===== src/rtl/pipeline_hazard_ctrl_pkg.sv =====
// Shared definitions for the 5-stage pipeline sequencing controller:
// forwarding-select codes, FSM state encoding and special register numbers.
package pipeline_hazard_ctrl_pkg;

  localparam logic [1:0] FWD_RF  = 2'b00;
  localparam logic [1:0] FWD_EX  = 2'b01;
  localparam logic [1:0] FWD_MEM = 2'b10;
  localparam logic [1:0] FWD_WB  = 2'b11;

  localparam logic [3:0] REG_PC = 4'hF;

  typedef enum logic {
    BOOT = 1'b0,
    RUN  = 1'b1
  } state_t;

  // True when an enabled producer writes the register being read.
  function automatic logic reg_match(input logic en, input logic [3:0] prod, input logic [3:0] r);
    return en && (prod == r);
  endfunction

endpackage


===== src/rtl/pipeline_hazard_ctrl_if.sv =====
// Hazard-controller bus: pipeline register fields flowing in from the
// datapath and the sequencing/forwarding controls flowing back out.
interface pipeline_hazard_ctrl_if;

  logic [3:0] id_ra;
  logic [3:0] id_rb;
  logic [3:0] id_rd;
  logic       id_use_a;
  logic       id_use_b;
  logic       id_use_d;
  logic [3:0] ex_rd;
  logic       ex_rf_en;
  logic       ex_load;
  logic [3:0] mem_rd;
  logic       mem_rf_en;
  logic [3:0] wb_rd;
  logic       wb_rf_en;
  logic       branch_taken;

  logic       pc_le;
  logic       ifid_le;
  logic       cu_mux_s;
  logic       ifid_flush;
  logic [1:0] fwd_a;
  logic [1:0] fwd_b;
  logic [1:0] fwd_d;

  modport master (
    output id_ra, id_rb, id_rd, id_use_a, id_use_b, id_use_d,
           ex_rd, ex_rf_en, ex_load, mem_rd, mem_rf_en,
           wb_rd, wb_rf_en, branch_taken,
    input  pc_le, ifid_le, cu_mux_s, ifid_flush, fwd_a, fwd_b, fwd_d
  );

  modport slave (
    input  id_ra, id_rb, id_rd, id_use_a, id_use_b, id_use_d,
           ex_rd, ex_rf_en, ex_load, mem_rd, mem_rf_en,
           wb_rd, wb_rf_en, branch_taken,
    output pc_le, ifid_le, cu_mux_s, ifid_flush, fwd_a, fwd_b, fwd_d
  );

endinterface


===== src/rtl/pipeline_hazard_ctrl_fwd_select.sv =====
// Operand forwarding select for one ID-stage operand mux. The youngest
// producer wins (EX > MEM > WB); a load in EX has no result yet, and the
// PC register is never forwarded.
module pipeline_hazard_ctrl_fwd_select
  import pipeline_hazard_ctrl_pkg::*;
(
  input  logic       use_op,
  input  logic [3:0] r,
  input  logic [3:0] ex_rd,
  input  logic       ex_rf_en,
  input  logic       ex_load,
  input  logic [3:0] mem_rd,
  input  logic       mem_rf_en,
  input  logic [3:0] wb_rd,
  input  logic       wb_rf_en,
  output logic [1:0] sel
);

  // Priority chain choosing the freshest copy of register r.
  always_comb begin
    sel = FWD_RF;
    if (!use_op || r == REG_PC) begin
      sel = FWD_RF;
    end else if (reg_match(ex_rf_en && !ex_load, ex_rd, r)) begin
      sel = FWD_EX;
    end else if (reg_match(mem_rf_en, mem_rd, r)) begin
      sel = FWD_MEM;
    end else if (reg_match(wb_rf_en, wb_rd, r)) begin
      sel = FWD_WB;
    end
  end

endmodule


===== src/rtl/pipeline_hazard_ctrl.sv =====
// Sequencing controller for the 5-stage pipeline: boot-time bubble
// injection, load-use stall, taken-branch flush, operand forwarding and
// saturating stall/flush event counters.
module pipeline_hazard_ctrl
  import pipeline_hazard_ctrl_pkg::*;
#(
  parameter int BOOT_CYCLES = 8,
  parameter int CNT_W       = 16
) (
  input  logic                 clk,
  input  logic                 rst,
  pipeline_hazard_ctrl_if.slave hz,
  output logic [CNT_W-1:0]     stall_cnt,
  output logic [CNT_W-1:0]     flush_cnt,
  output logic                 booting
);

  // A zero-length boot makes no sense; it behaves as a single cycle.
  localparam int BOOT_EFF = (BOOT_CYCLES < 1) ? 1 : BOOT_CYCLES;
  localparam int BW       = (BOOT_EFF > 1) ? $clog2(BOOT_EFF) : 1;
  localparam logic [BW-1:0] BOOT_LAST = BW'(BOOT_EFF - 1);

  state_t        state;
  state_t        state_next;
  logic [BW-1:0] boot_cnt;
  logic [BW-1:0] boot_next;
  logic          load_use;
  logic          stall_inc;
  logic          flush_inc;
  logic          pc_le;
  logic          ifid_le;
  logic          cu_mux_s;
  logic          ifid_flush;

  assign load_use = hz.ex_load && hz.ex_rf_en &&
                    ((hz.id_use_a && hz.ex_rd == hz.id_ra) ||
                     (hz.id_use_b && hz.ex_rd == hz.id_rb) ||
                     (hz.id_use_d && hz.ex_rd == hz.id_rd));

  // State, boot counter and event counters; reset drops everything in flight.
  always_ff @(posedge clk or posedge rst) begin
    if (rst) begin
      state     <= BOOT;
      boot_cnt  <= '0;
      stall_cnt <= '0;
      flush_cnt <= '0;
    end else begin
      state    <= state_next;
      boot_cnt <= boot_next;
      if (stall_inc && stall_cnt != '1) begin
        stall_cnt <= stall_cnt + 1'b1;
      end
      if (flush_inc && flush_cnt != '1) begin
        flush_cnt <= flush_cnt + 1'b1;
      end
    end
  end

  // Next state and Mealy controls; a stall beats a flush so the branch is
  // re-resolved once its operands are valid.
  always_comb begin
    state_next = state;
    boot_next  = boot_cnt;
    pc_le      = 1'b1;
    ifid_le    = 1'b1;
    cu_mux_s   = 1'b0;
    ifid_flush = 1'b0;
    booting    = 1'b0;
    stall_inc  = 1'b0;
    flush_inc  = 1'b0;
    case (state)
      BOOT: begin
        booting = 1'b1;
        if (boot_cnt == BOOT_LAST) begin
          state_next = RUN;
          boot_next  = '0;
        end else begin
          boot_next = boot_cnt + BW'(1);
        end
      end
      RUN: begin
        if (load_use) begin
          pc_le     = 1'b0;
          ifid_le   = 1'b0;
          cu_mux_s  = 1'b0;
          stall_inc = 1'b1;
        end else if (hz.branch_taken) begin
          cu_mux_s   = 1'b1;
          ifid_flush = 1'b1;
          flush_inc  = 1'b1;
        end else begin
          cu_mux_s = 1'b1;
        end
      end
      default: begin
        state_next = BOOT;
        boot_next  = '0;
      end
    endcase
  end

  assign hz.pc_le      = pc_le;
  assign hz.ifid_le    = ifid_le;
  assign hz.cu_mux_s   = cu_mux_s;
  assign hz.ifid_flush = ifid_flush;

  pipeline_hazard_ctrl_fwd_select u_fwd_a (
    .use_op    (hz.id_use_a),
    .r         (hz.id_ra),
    .ex_rd     (hz.ex_rd),
    .ex_rf_en  (hz.ex_rf_en),
    .ex_load   (hz.ex_load),
    .mem_rd    (hz.mem_rd),
    .mem_rf_en (hz.mem_rf_en),
    .wb_rd     (hz.wb_rd),
    .wb_rf_en  (hz.wb_rf_en),
    .sel       (hz.fwd_a)
  );

  pipeline_hazard_ctrl_fwd_select u_fwd_b (
    .use_op    (hz.id_use_b),
    .r         (hz.id_rb),
    .ex_rd     (hz.ex_rd),
    .ex_rf_en  (hz.ex_rf_en),
    .ex_load   (hz.ex_load),
    .mem_rd    (hz.mem_rd),
    .mem_rf_en (hz.mem_rf_en),
    .wb_rd     (hz.wb_rd),
    .wb_rf_en  (hz.wb_rf_en),
    .sel       (hz.fwd_b)
  );

  pipeline_hazard_ctrl_fwd_select u_fwd_d (
    .use_op    (hz.id_use_d),
    .r         (hz.id_rd),
    .ex_rd     (hz.ex_rd),
    .ex_rf_en  (hz.ex_rf_en),
    .ex_load   (hz.ex_load),
    .mem_rd    (hz.mem_rd),
    .mem_rf_en (hz.mem_rf_en),
    .wb_rd     (hz.wb_rd),
    .wb_rf_en  (hz.wb_rf_en),
    .sel       (hz.fwd_d)
  );

endmodule


===== src/flat_wrapper.sv =====
// flat-port wrapper written by rule: the top's interface ports become plain ports
module pipeline_hazard_ctrl_flat import pipeline_hazard_ctrl_pkg::*;
#(
  parameter int BOOT_CYCLES = 8,
  parameter int CNT_W       = 16
)
  (clk, rst, stall_cnt, flush_cnt, booting, hz_id_ra, hz_id_rb, hz_id_rd, hz_id_use_a, hz_id_use_b, hz_id_use_d, hz_ex_rd, hz_ex_rf_en, hz_ex_load, hz_mem_rd, hz_mem_rf_en, hz_wb_rd, hz_wb_rf_en, hz_branch_taken, hz_pc_le, hz_ifid_le, hz_cu_mux_s, hz_ifid_flush, hz_fwd_a, hz_fwd_b, hz_fwd_d);
  pipeline_hazard_ctrl_if hz_i ();
  input  logic clk;
  input  logic rst;
  output logic [CNT_W-1:0] stall_cnt;
  output logic [CNT_W-1:0] flush_cnt;
  output logic booting;
  input wire logic [$bits(hz_i.id_ra)-1:0] hz_id_ra;
  input wire logic [$bits(hz_i.id_rb)-1:0] hz_id_rb;
  input wire logic [$bits(hz_i.id_rd)-1:0] hz_id_rd;
  input wire logic [$bits(hz_i.id_use_a)-1:0] hz_id_use_a;
  input wire logic [$bits(hz_i.id_use_b)-1:0] hz_id_use_b;
  input wire logic [$bits(hz_i.id_use_d)-1:0] hz_id_use_d;
  input wire logic [$bits(hz_i.ex_rd)-1:0] hz_ex_rd;
  input wire logic [$bits(hz_i.ex_rf_en)-1:0] hz_ex_rf_en;
  input wire logic [$bits(hz_i.ex_load)-1:0] hz_ex_load;
  input wire logic [$bits(hz_i.mem_rd)-1:0] hz_mem_rd;
  input wire logic [$bits(hz_i.mem_rf_en)-1:0] hz_mem_rf_en;
  input wire logic [$bits(hz_i.wb_rd)-1:0] hz_wb_rd;
  input wire logic [$bits(hz_i.wb_rf_en)-1:0] hz_wb_rf_en;
  input wire logic [$bits(hz_i.branch_taken)-1:0] hz_branch_taken;
  output wire logic [$bits(hz_i.pc_le)-1:0] hz_pc_le;
  output wire logic [$bits(hz_i.ifid_le)-1:0] hz_ifid_le;
  output wire logic [$bits(hz_i.cu_mux_s)-1:0] hz_cu_mux_s;
  output wire logic [$bits(hz_i.ifid_flush)-1:0] hz_ifid_flush;
  output wire logic [$bits(hz_i.fwd_a)-1:0] hz_fwd_a;
  output wire logic [$bits(hz_i.fwd_b)-1:0] hz_fwd_b;
  output wire logic [$bits(hz_i.fwd_d)-1:0] hz_fwd_d;
  assign hz_i.id_ra = hz_id_ra;
  assign hz_i.id_rb = hz_id_rb;
  assign hz_i.id_rd = hz_id_rd;
  assign hz_i.id_use_a = hz_id_use_a;
  assign hz_i.id_use_b = hz_id_use_b;
  assign hz_i.id_use_d = hz_id_use_d;
  assign hz_i.ex_rd = hz_ex_rd;
  assign hz_i.ex_rf_en = hz_ex_rf_en;
  assign hz_i.ex_load = hz_ex_load;
  assign hz_i.mem_rd = hz_mem_rd;
  assign hz_i.mem_rf_en = hz_mem_rf_en;
  assign hz_i.wb_rd = hz_wb_rd;
  assign hz_i.wb_rf_en = hz_wb_rf_en;
  assign hz_i.branch_taken = hz_branch_taken;
  assign hz_pc_le = hz_i.pc_le;
  assign hz_ifid_le = hz_i.ifid_le;
  assign hz_cu_mux_s = hz_i.cu_mux_s;
  assign hz_ifid_flush = hz_i.ifid_flush;
  assign hz_fwd_a = hz_i.fwd_a;
  assign hz_fwd_b = hz_i.fwd_b;
  assign hz_fwd_d = hz_i.fwd_d;
  pipeline_hazard_ctrl #(.BOOT_CYCLES(BOOT_CYCLES), .CNT_W(CNT_W)) u_core (.clk(clk), .rst(rst), .hz(hz_i), .stall_cnt(stall_cnt), .flush_cnt(flush_cnt), .booting(booting));
endmodule

===== config.mk =====
export PLATFORM = ihp-sg13g2
export DESIGN_NAME = pipeline_hazard_ctrl_flat
export DESIGN_NICKNAME = d
export VERILOG_FILES = /design/src/rtl/pipeline_hazard_ctrl_pkg.sv /design/src/rtl/pipeline_hazard_ctrl_if.sv /design/src/rtl/pipeline_hazard_ctrl_fwd_select.sv /design/src/rtl/pipeline_hazard_ctrl.sv /design/src/flat_wrapper.sv
export SDC_FILE = /design/constraint.sdc
export NUM_CORES = 1
export LEC_CHECK = 0
export BUFFER_PORTS_ARGS = -buffer_cell sg13g2_buf_2
export CORE_UTILIZATION = 45
export CTS_CLUSTER_DIAMETER = 50
export DETAILED_ROUTE_END_ITERATION = 6
export PLACE_DENSITY = 0.79
export SLEW_MARGIN = 20
export SYNTH_ARGS = -nofsm -noshare
export SYNTH_HDL_FRONTEND = slang
export SYNTH_SLANG_ARGS = --single-unit

===== constraint.sdc =====
create_clock -name clk -period 1.35 [get_ports clk]
set_clock_uncertainty 0.1 [all_clocks]
set_input_delay 0.2025 -clock clk [delete_from_list [all_inputs] [get_ports clk]]
set_output_delay 0.2025 -clock clk [all_outputs]
set_load 0.005 [all_outputs]

==> qor.yml, run 1 <==
outcome: "finished with violations"
violations: "negative setup slack"
grt_max_degree: 9
postSynthCellCount: 245
drt_iter0_markers: 162
worstSetupPathType: "in2out"
crit_slowest_cell: "nor4_2"
clk_pin_slew_ns: 0.04
path_cells: "buf_16, xor2_1, nor4_2, a22oi_1, o21ai_1, inv_1, buf_2"
route.detailed.drc: 0
clk_path_buf_depth: 2
postCtsHoldBufs: 0
seq_area_frac_synth: 0.430
irDropWorstVdd_uv: 5500
dp.cells: 360
via_per_inst: 6.01
setup_viol_count_final: 16
period_share: 1.05
htree_levels: 3
synth_top_cells_by_area: "dfrbpq_1 (43%), xor2_1 (13%), xnor2_1 (8.5%), nand3_1 (4.2%), nand2_1 (4.1%)"
tightestPinTransition_ns: 0.260
final_area_um2: 5520
cts-root-buf: "buf_4"
holdPathEnd: "u_core.boot_cnt[2]$_DFFE_PP0N_"
period_needed_ns: 1.42
rows: 24
ys_warn_count: 1
drive_above_1_share: 0.309
setup_tns_ns: -0.465
slew_headroom: 0.896
initial_core_util: 0.476
power.leakage_nw: 230
taps: 0
power_density_nw_per_um2: 488
startpoint: "hz_id_rb[0]"
synth_top_cell_by_area: "dfrbpq_1"
cp_top_family: "compound AO/OA/AOI/OAI gates"
drv_fanout: 0
die_y_um: 130
overflow: 0
slew_violations: 0
finalHoldViolCount: 0
diodes: 0
r2r_cells: 6
grtUsageTotal: 0.0761
wl_um: 9810
ant_nets: 0
grt_pass1_vias: 2208
worst_hold_slack_ns: 0.183
hpwl_um: 7540
vias: 2253
drt_first_pass_iters: 4
end_kind: "primary output"
fmax_ghz: 0.703
syn_avg_cell_area_um2: 16.7
synth_top_area_frac: 0.430
tritoncts: "done"
antenna_found_initial: 0
netlist_area_um2: 4100
crit_path_max_fanout: 3
max_cap_viol_count: 0
clock_latency_ns: 0.23
layout.cells.non_filler: 375
synth.distinct_cells: 31
clock-sinks: 36
placed_area_um2: 5080
area_delta_synth_final_pct: 34.6
dr_wl_metal3_um: 3540
rr_endpoint: "u_core.flush_cnt[13]$_DFFE_PP0P_"
numCtsBuffers: 9
fin_ws_ns: -0.0724
routed-wl-metal4_um: 487
gp_congestion: 0.518
r2r_start: "u_core.flush_cnt[5]$_DFFE_PP0P_"
ys_ff_latch: 36
worstSetupStartpointType: "primary input"
min-delay-path-class: "reg2reg"
worstHoldStart: "u_core.boot_cnt[2]$_DFFE_PP0N_"
rsz0062_at_grt: "true"
slowest_delay_ns: 0.21
drt-metal2-wl_um: 5780
final_nets: 407
io_pins: 77
ff2ff_setup_slack_ns: 0.04
port_buffers: 76
core_um2: 8620
detail_route.wl_per_cell_um: 26.2
die_w_um: 130
path_buf_inv: 3
synth_fp_nets: 279
grt_pass1_wl_um: 14400
die_area_um2: 17000
worstPathArrival_ns: 1.12
worst_hold_path.num_cells: 1
crit_required_ns: 1.05
## flip-flops by register name, summed over array words and instances, names as in the netlist
name / cells
u_core.boot_cnt: 3
u_core.flush_cnt: 16
u_core.stall_cnt: 16
u_core.state: 1
## worst register-to-register path: cells and delay by family, from the launching register on
kind / cells / stage delay (ns)
simple gates: 5 / 0.75
xor+xnor: 1 / 0.13
flops: 1 / 0.21
## logic make-up (layout without fill, tap and decap cells)
| kind of cell | after synthesis | count (layout) | share of synthesized area |
|---|---|---|---|
| XOR/XNOR | 61 | 61 | 0.216 |
| buffers and inverters | 18 | 148 | 0.0310 |
| AND/OR/NAND/NOR | 106 | 106 | 0.250 |
| AO/OA/AOI/OAI | 19 | 19 | 0.0508 |
| multiplexers | 5 | 5 | 0.0221 |
| flip-flops | 36 | 36 | 0.430 |
## layout by cell type (no fill, tap or decap), drive strengths merged
cell | synthesis | layout
o21ai | 3 | 3
a221oi | 4 | 4
nand2 | 23 | 23
a21o | 1 | 1
nor2 | 8 | 8
xnor2 | 24 | 24
nor2b | 3 | 3
and3 | 4 | 4
a22oi | 3 | 3
inv | 13 | 17
nor3 | 15 | 15
nor4 | 7 | 7
or2 | 2 | 2
and4 | 2 | 2
a21oi | 8 | 8
nand2b | 3 | 3
xor2 | 37 | 37
and2 | 6 | 6
nand3 | 19 | 19
dfrbpq | 36 | 36
or4 | 1 | 1
mux2 | 5 | 5
or3 | 2 | 2
buf | 5 | 131
nand4 | 11 | 11
## metal layers
layer   global-route usage  share of wire  vias to the layer above
Metal5                   0              0                        -
Metal2               0.221           0.59                     1040
Metal3              0.0996           0.36                       80
Metal4                   0          0.050                        0
Metal1                   -              -                     1133
## per-stage QoR
| step | power [mW] | setup slack [ns] | utilization |
|---|---|---|---|
| after CTS | 2.68 | 0.000503 | 0.616 |
| final | 2.70 | -0.0724 | 0.640 |
| after floorplan | 1.88 | -0.0189 | - |
| after global routing | 2.81 | -0.146 | 0.640 |
| after global placement | 2.15 | -0.170 | 0.589 |
| after detailed placement | 2.17 | -0.226 | 0.589 |
## synthesized netlist by cell type
cell and number:
nor2_1 8, nor4_2 4, inv_2 1, xor2_1 37
and4_1 2, nor3_2 1, nand2b_1 3, a22oi_1 3
and3_1 4, nand3_1 19, xnor2_1 24, a21o_1 1
nor3_1 14, or2_1 2, a21oi_1 7, mux2_1 5
buf_1 3, nand2_1 23, o21ai_1 3, or3_1 2
dfrbpq_1 36, a221oi_1 4, or4_1 1, nor4_1 3
nand4_1 11, nor2b_1 3, inv_1 12, and2_1 6
buf_8 1, buf_2 1, a21oi_2 1
## area by class of cell
class / instances / area, µm²
Clock inverter: 4 / 21.8
Sequential cell: 36 / 1760
Timing Repair Buffer: 122 / 1250
Clock buffer: 9 / 131
Fill cell: 434 / 3100
Multi-Input combinational cell: 191 / 2290
Inverter: 13 / 72.6
## report_power, final
group / total [mW] / switching (mW) / internal, mW
logic: 0.545 / 0.269 / 0.275
registers: 1.65 / 0.0501 / 1.60
clock network: 0.506 / 0.254 / 0.253
## worst max-delay path by stage
stage	end	slack [ns]	cells past startpoint
floorplan	u_core.stall_cnt[14]$_DFFE_PP0P_	-0.02	7
global placement	u_core.stall_cnt[3]$_DFFE_PP0P_	-0.17	8
detailed placement	u_core.stall_cnt[3]$_DFFE_PP0P_	-0.23	8
CTS	hz_ifid_flush	0.0005	7
global route	hz_ifid_flush	-0.15	7
finish	hz_ifid_flush	-0.07	7
## repair_timing
item | in CTS | in global routing
pin swaps | 9 | 16
hold endpoints to repair | 0 | 0
setup buffers | 4 | 1
resized for setup | 6 | 28
setup endpoints to repair | 5 | 29
Power figures use the tool's default switching activity.
==> run 2, diff against run 1 <==
- ABC_AREA: not set -> 1
- PLACE_DENSITY: 0.79 -> 0.78
==> run 2 against run 1 <==
  * The run still ends with negative setup slack unresolved
  * Synthesized area rose by 8.5%
  * Sequential power fell by 3%
  * Combinational power rose by 12%
  * Global-route usage rose by 0.48 points
  * Register-to-register slack got worse by 0.28 ns
  * Total power rose by 2.1%
  * Setup slack got worse by 0.17 ns
  * Count of clock-buffer cells in the layout rose by 3
==> qor.yml, run 2 <==
diodes: 0  # unchanged
violations: "negative setup slack"  # unchanged
clock-sinks: 36  # unchanged
postSynthCellCount: 325  # was 245
fin_ws_ns: -0.244  # was -0.0724 ns
synth_fp_nets: 359  # was 279
yosys-top-cells-count: "nand2_1 (74), nand3_1 (39), dfrbpq_1 (36)"  # was xor2_1 (37), dfrbpq_1 (36), xnor2_1 (24)
layout.cells.non_filler: 504  # was 375
irDropWorstVdd_uv: 5770  # was 5500 µV
finalHoldViolCount: 0  # unchanged
postCtsHoldBufs: 0  # unchanged
drv_fanout: 0  # unchanged
place_ws_ns: -0.271  # was -0.226 ns
syn_avg_cell_area_um2: 13.7  # was 16.7 µm²
fin_util: 0.690  # was 0.640
ys.flop_type: "dfrbpq_1"  # unchanged
max_cap_viol_count: 0  # unchanged
wl_um: 11200  # was 9810 µm
reg_top3: "u_core.flush_cnt x16, u_core.stall_cnt x16, u_core.boot_cnt x3"  # unchanged
numCtsBuffers: 9  # unchanged
ys_warn_count: 1  # unchanged
critical_path.most_common_cell: "nand2_2"
synth_top_cell_by_area: "dfrbpq_1"  # unchanged
ant_nets: 0  # unchanged
route.detailed.drc: 0  # unchanged
path_cells: "nand2_2, nor3_2, nand4_1, nor3_2, nand4_1, nor3_2, nand3_1, buf_1, nand2_2, buf_8, nand2_2, nand2_2"  # was buf_16, xor2_1, nor4_2, a22oi_1, o21ai_1, inv_1, buf_2
clk_path_buf_depth: 2  # unchanged
final_cell_mix: "buf_1 (81), buf_2 (79), nand2_2 (49)"  # was buf_2 (78), xor2_1 (37), dfrbpq_1 (36)
gp_congestion: 0.494  # was 0.518
grt_pass1_vias: 2607  # was 2208
tritoncts: "done"  # unchanged
hpwl_um: 8370  # was 7540 µm
crit_required_ns: 1.36  # was 1.05 ns
htree_levels: 3  # unchanged
path_buf_inv: 2  # was 3
final_common_cell: "buf_1"  # was buf_2
core_um2: 9340  # was 8620 µm²
initial_core_util: 0.476  # about the same
overflow: 0  # unchanged
synth.distinct_cells: 25  # was 31
area_delta_synth_final_pct: 44.8  # was 34.6%
synth.most_common_cell: "nand2_1"  # was xor2_1
clk_pin_slew_ns: 0.04  # about the same
tightestPinTransition_ns: 0.236  # was 0.260 ns
worst_hold_slack_ns: 0.164  # was 0.183 ns
power_density_nw_per_um2: 427  # was 488 nW/µm²
via_per_inst: 5.39  # was 6.01
p_total_mw: 2.75  # was 2.70 mW
rsz0062_at_grt: "true"  # unchanged
grtUsageTotal: 0.0809  # was 0.0761
crit_slowest_cell: "dfrbpq_2"  # was nor4_2
period_share: 1.18  # was 1.05
synth_top_cells_by_area: "dfrbpq_1 (40%), nand2_1 (12%), xor2_1 (9.1%), nand3_1 (7.9%), xnor2_1 (5.5%)"  # was dfrbpq_1 (43%), xor2_1 (13%), xnor2_1 (8.5%), nand3_1 (4.2%), nand2_1 (4.1%)
metal3_usage: 0.109  # was 0.0996
min-delay-path-class: "reg2reg"  # unchanged
io_pins: 77  # unchanged
slew_headroom: 0.906  # was 0.896
worstSetupStartpointType: "flop"  # was primary input
outcome: "finished with violations"  # unchanged
drt_iter0_markers: 177  # was 162
port_buffers: 76  # unchanged
grt_max_degree: 9  # unchanged
final_nets: 533  # was 407
use_metal4: 0.00339  # was 0
setup_viol_count_final: 35  # was 16
die_w_um: 134  # was 130 µm
rows: 25  # was 24
worstPathArrival_ns: 1.61  # was 1.12 ns
antenna_found_initial: 0  # unchanged
drive_above_1_share: 0.365  # was 0.309
slew_violations: 0  # unchanged
die_area_um2: 18100  # was 17000 µm²
taps: 0  # unchanged
busiest_layer: "Metal2"  # unchanged
cp_top_family: "simple AND/OR/NAND/NOR gates"  # was compound AO/OA/AOI/OAI gates
cts-root-buf: "buf_4"  # unchanged
worstSetupPathType: "reg2reg"  # was in2out
drt_first_pass_iters: 4  # unchanged
setup_tns_ns: -6.21  # was -0.465 ns
clock_latency_ns: 0.23  # about the same
seq_area_frac_synth: 0.396  # was 0.430
grt_pass1_wl_um: 16300  # was 14400 µm
period_needed_ns: 1.59  # was 1.42 ns
die_y_um: 134  # was 130 µm
final_area_um2: 6440  # was 5520 µm²
detail_route.wl_per_cell_um: 22.1  # was 26.2 µm
vias: 2719  # was 2253
power.leakage_nw: 221  # was 230 nW
synth_top_area_frac: 0.396  # was 0.430
placed_area_um2: 5670  # was 5080 µm²
slowest_delay_ns: 0.19  # was 0.21 ns
crit_path_max_fanout: 8  # was 3
netlist_area_um2: 4450  # was 4100 µm²
dp.cells: 463  # was 360
ff2ff_setup_slack_ns: -0.24  # was 0.04 ns
end_kind: "flop"  # was primary output
fmax_ghz: 0.627  # was 0.703 GHz
ys_ff_latch: 36  # unchanged
metal2_usage: 0.226  # was 0.221
==> run 2: changes by cell type after synthesis, sizes merged, moves of 7 or more <==
cell,change
inv,+22
nand2,+55
nand3,+20
nor2b,+7
o21ai,+9
xnor2,-7
xor2,-9
==> run 2: final timing paths <==
| check | startpoint | endpoint | depth (start not counted) |
|---|---|---|---|
| max in group asynchronous | rst | u_core.stall_cnt[14]$_DFFE_PP0P_ | 3 |
| min reg2reg | u_core.state$_DFF_PP0_ | u_core.boot_cnt[0]$_DFFE_PP0N_ | 1 |
| min in group asynchronous | rst | u_core.flush_cnt[12]$_DFFE_PP0P_ | 2 |
| min | u_core.state$_DFF_PP0_ | u_core.boot_cnt[0]$_DFFE_PP0N_ | 1 |
| max | u_core.stall_cnt[1]$_DFFE_PP0P_ | u_core.stall_cnt[9]$_DFFE_PP0P_ | 12 |
| max reg2reg | u_core.stall_cnt[1]$_DFFE_PP0P_ | u_core.stall_cnt[9]$_DFFE_PP0P_ | 12 |
==> run 2: area by class of cell <==
| type | instances | area [µm²] |
|---|---|---|
| fill | 469 | 2900 |
| multi-input combinational | 245 | 2670 |
| sequential | 36 | 1770 |
| timing repair buffer | 172 | 1630 |
| inverter | 35 | 203 |
| clock buffer | 12 | 152 |
| clock inverter | 4 | 21.8 |
==> run 2: what timing repair did <==
item | CTS | global route
setup buffers | 19 | 11
pin swaps | 9 | 20
endpoints found under the setup margin | 37 | 42
resized for setup | 27 | 53
==> run 2: where the power goes <==
| part | internal [mW] | switching [mW] |
|---|---|---|
| Sequential | 1.57 | 0.0335 |
| Clock | 0.278 | 0.261 |
| Combinational | 0.300 | 0.313 |
| Total | 2.15 | 0.607 |
==> run 2: cell families (layout without fill, tap and decap cells) <==
| group | count (synthesis) | after routing | synth area share |
|---|---|---|---|
| compound gates | 29 | 29 | 0.0615 |
| buf+inv | 44 | 223 | 0.0669 |
| simple gates | 171 | 171 | 0.329 |
| flops | 36 | 36 | 0.396 |
| xor+xnor | 45 | 45 | 0.147 |
==> run 2: metal layers <==
metal   vias to the layer above  wire length (µm)
Metal1                     1443                 -
Metal3                       92              3970
Metal2                     1181              6540
Metal4                        3               610
Metal5                        -                42
==> run 2: worst register-to-register path: stages, from the launching register on <==
cell,delay (ns)
dfrbpq_2,0.19
nand2_2,0.06
nor3_2,0.10
nand4_1,0.17
nor3_2,0.11
nand4_1,0.16
nor3_2,0.12
nand3_1,0.11
buf_1,0.10
nand2_2,0.06
buf_8,0.10
nand2_2,0.05
nand2_2,0.03
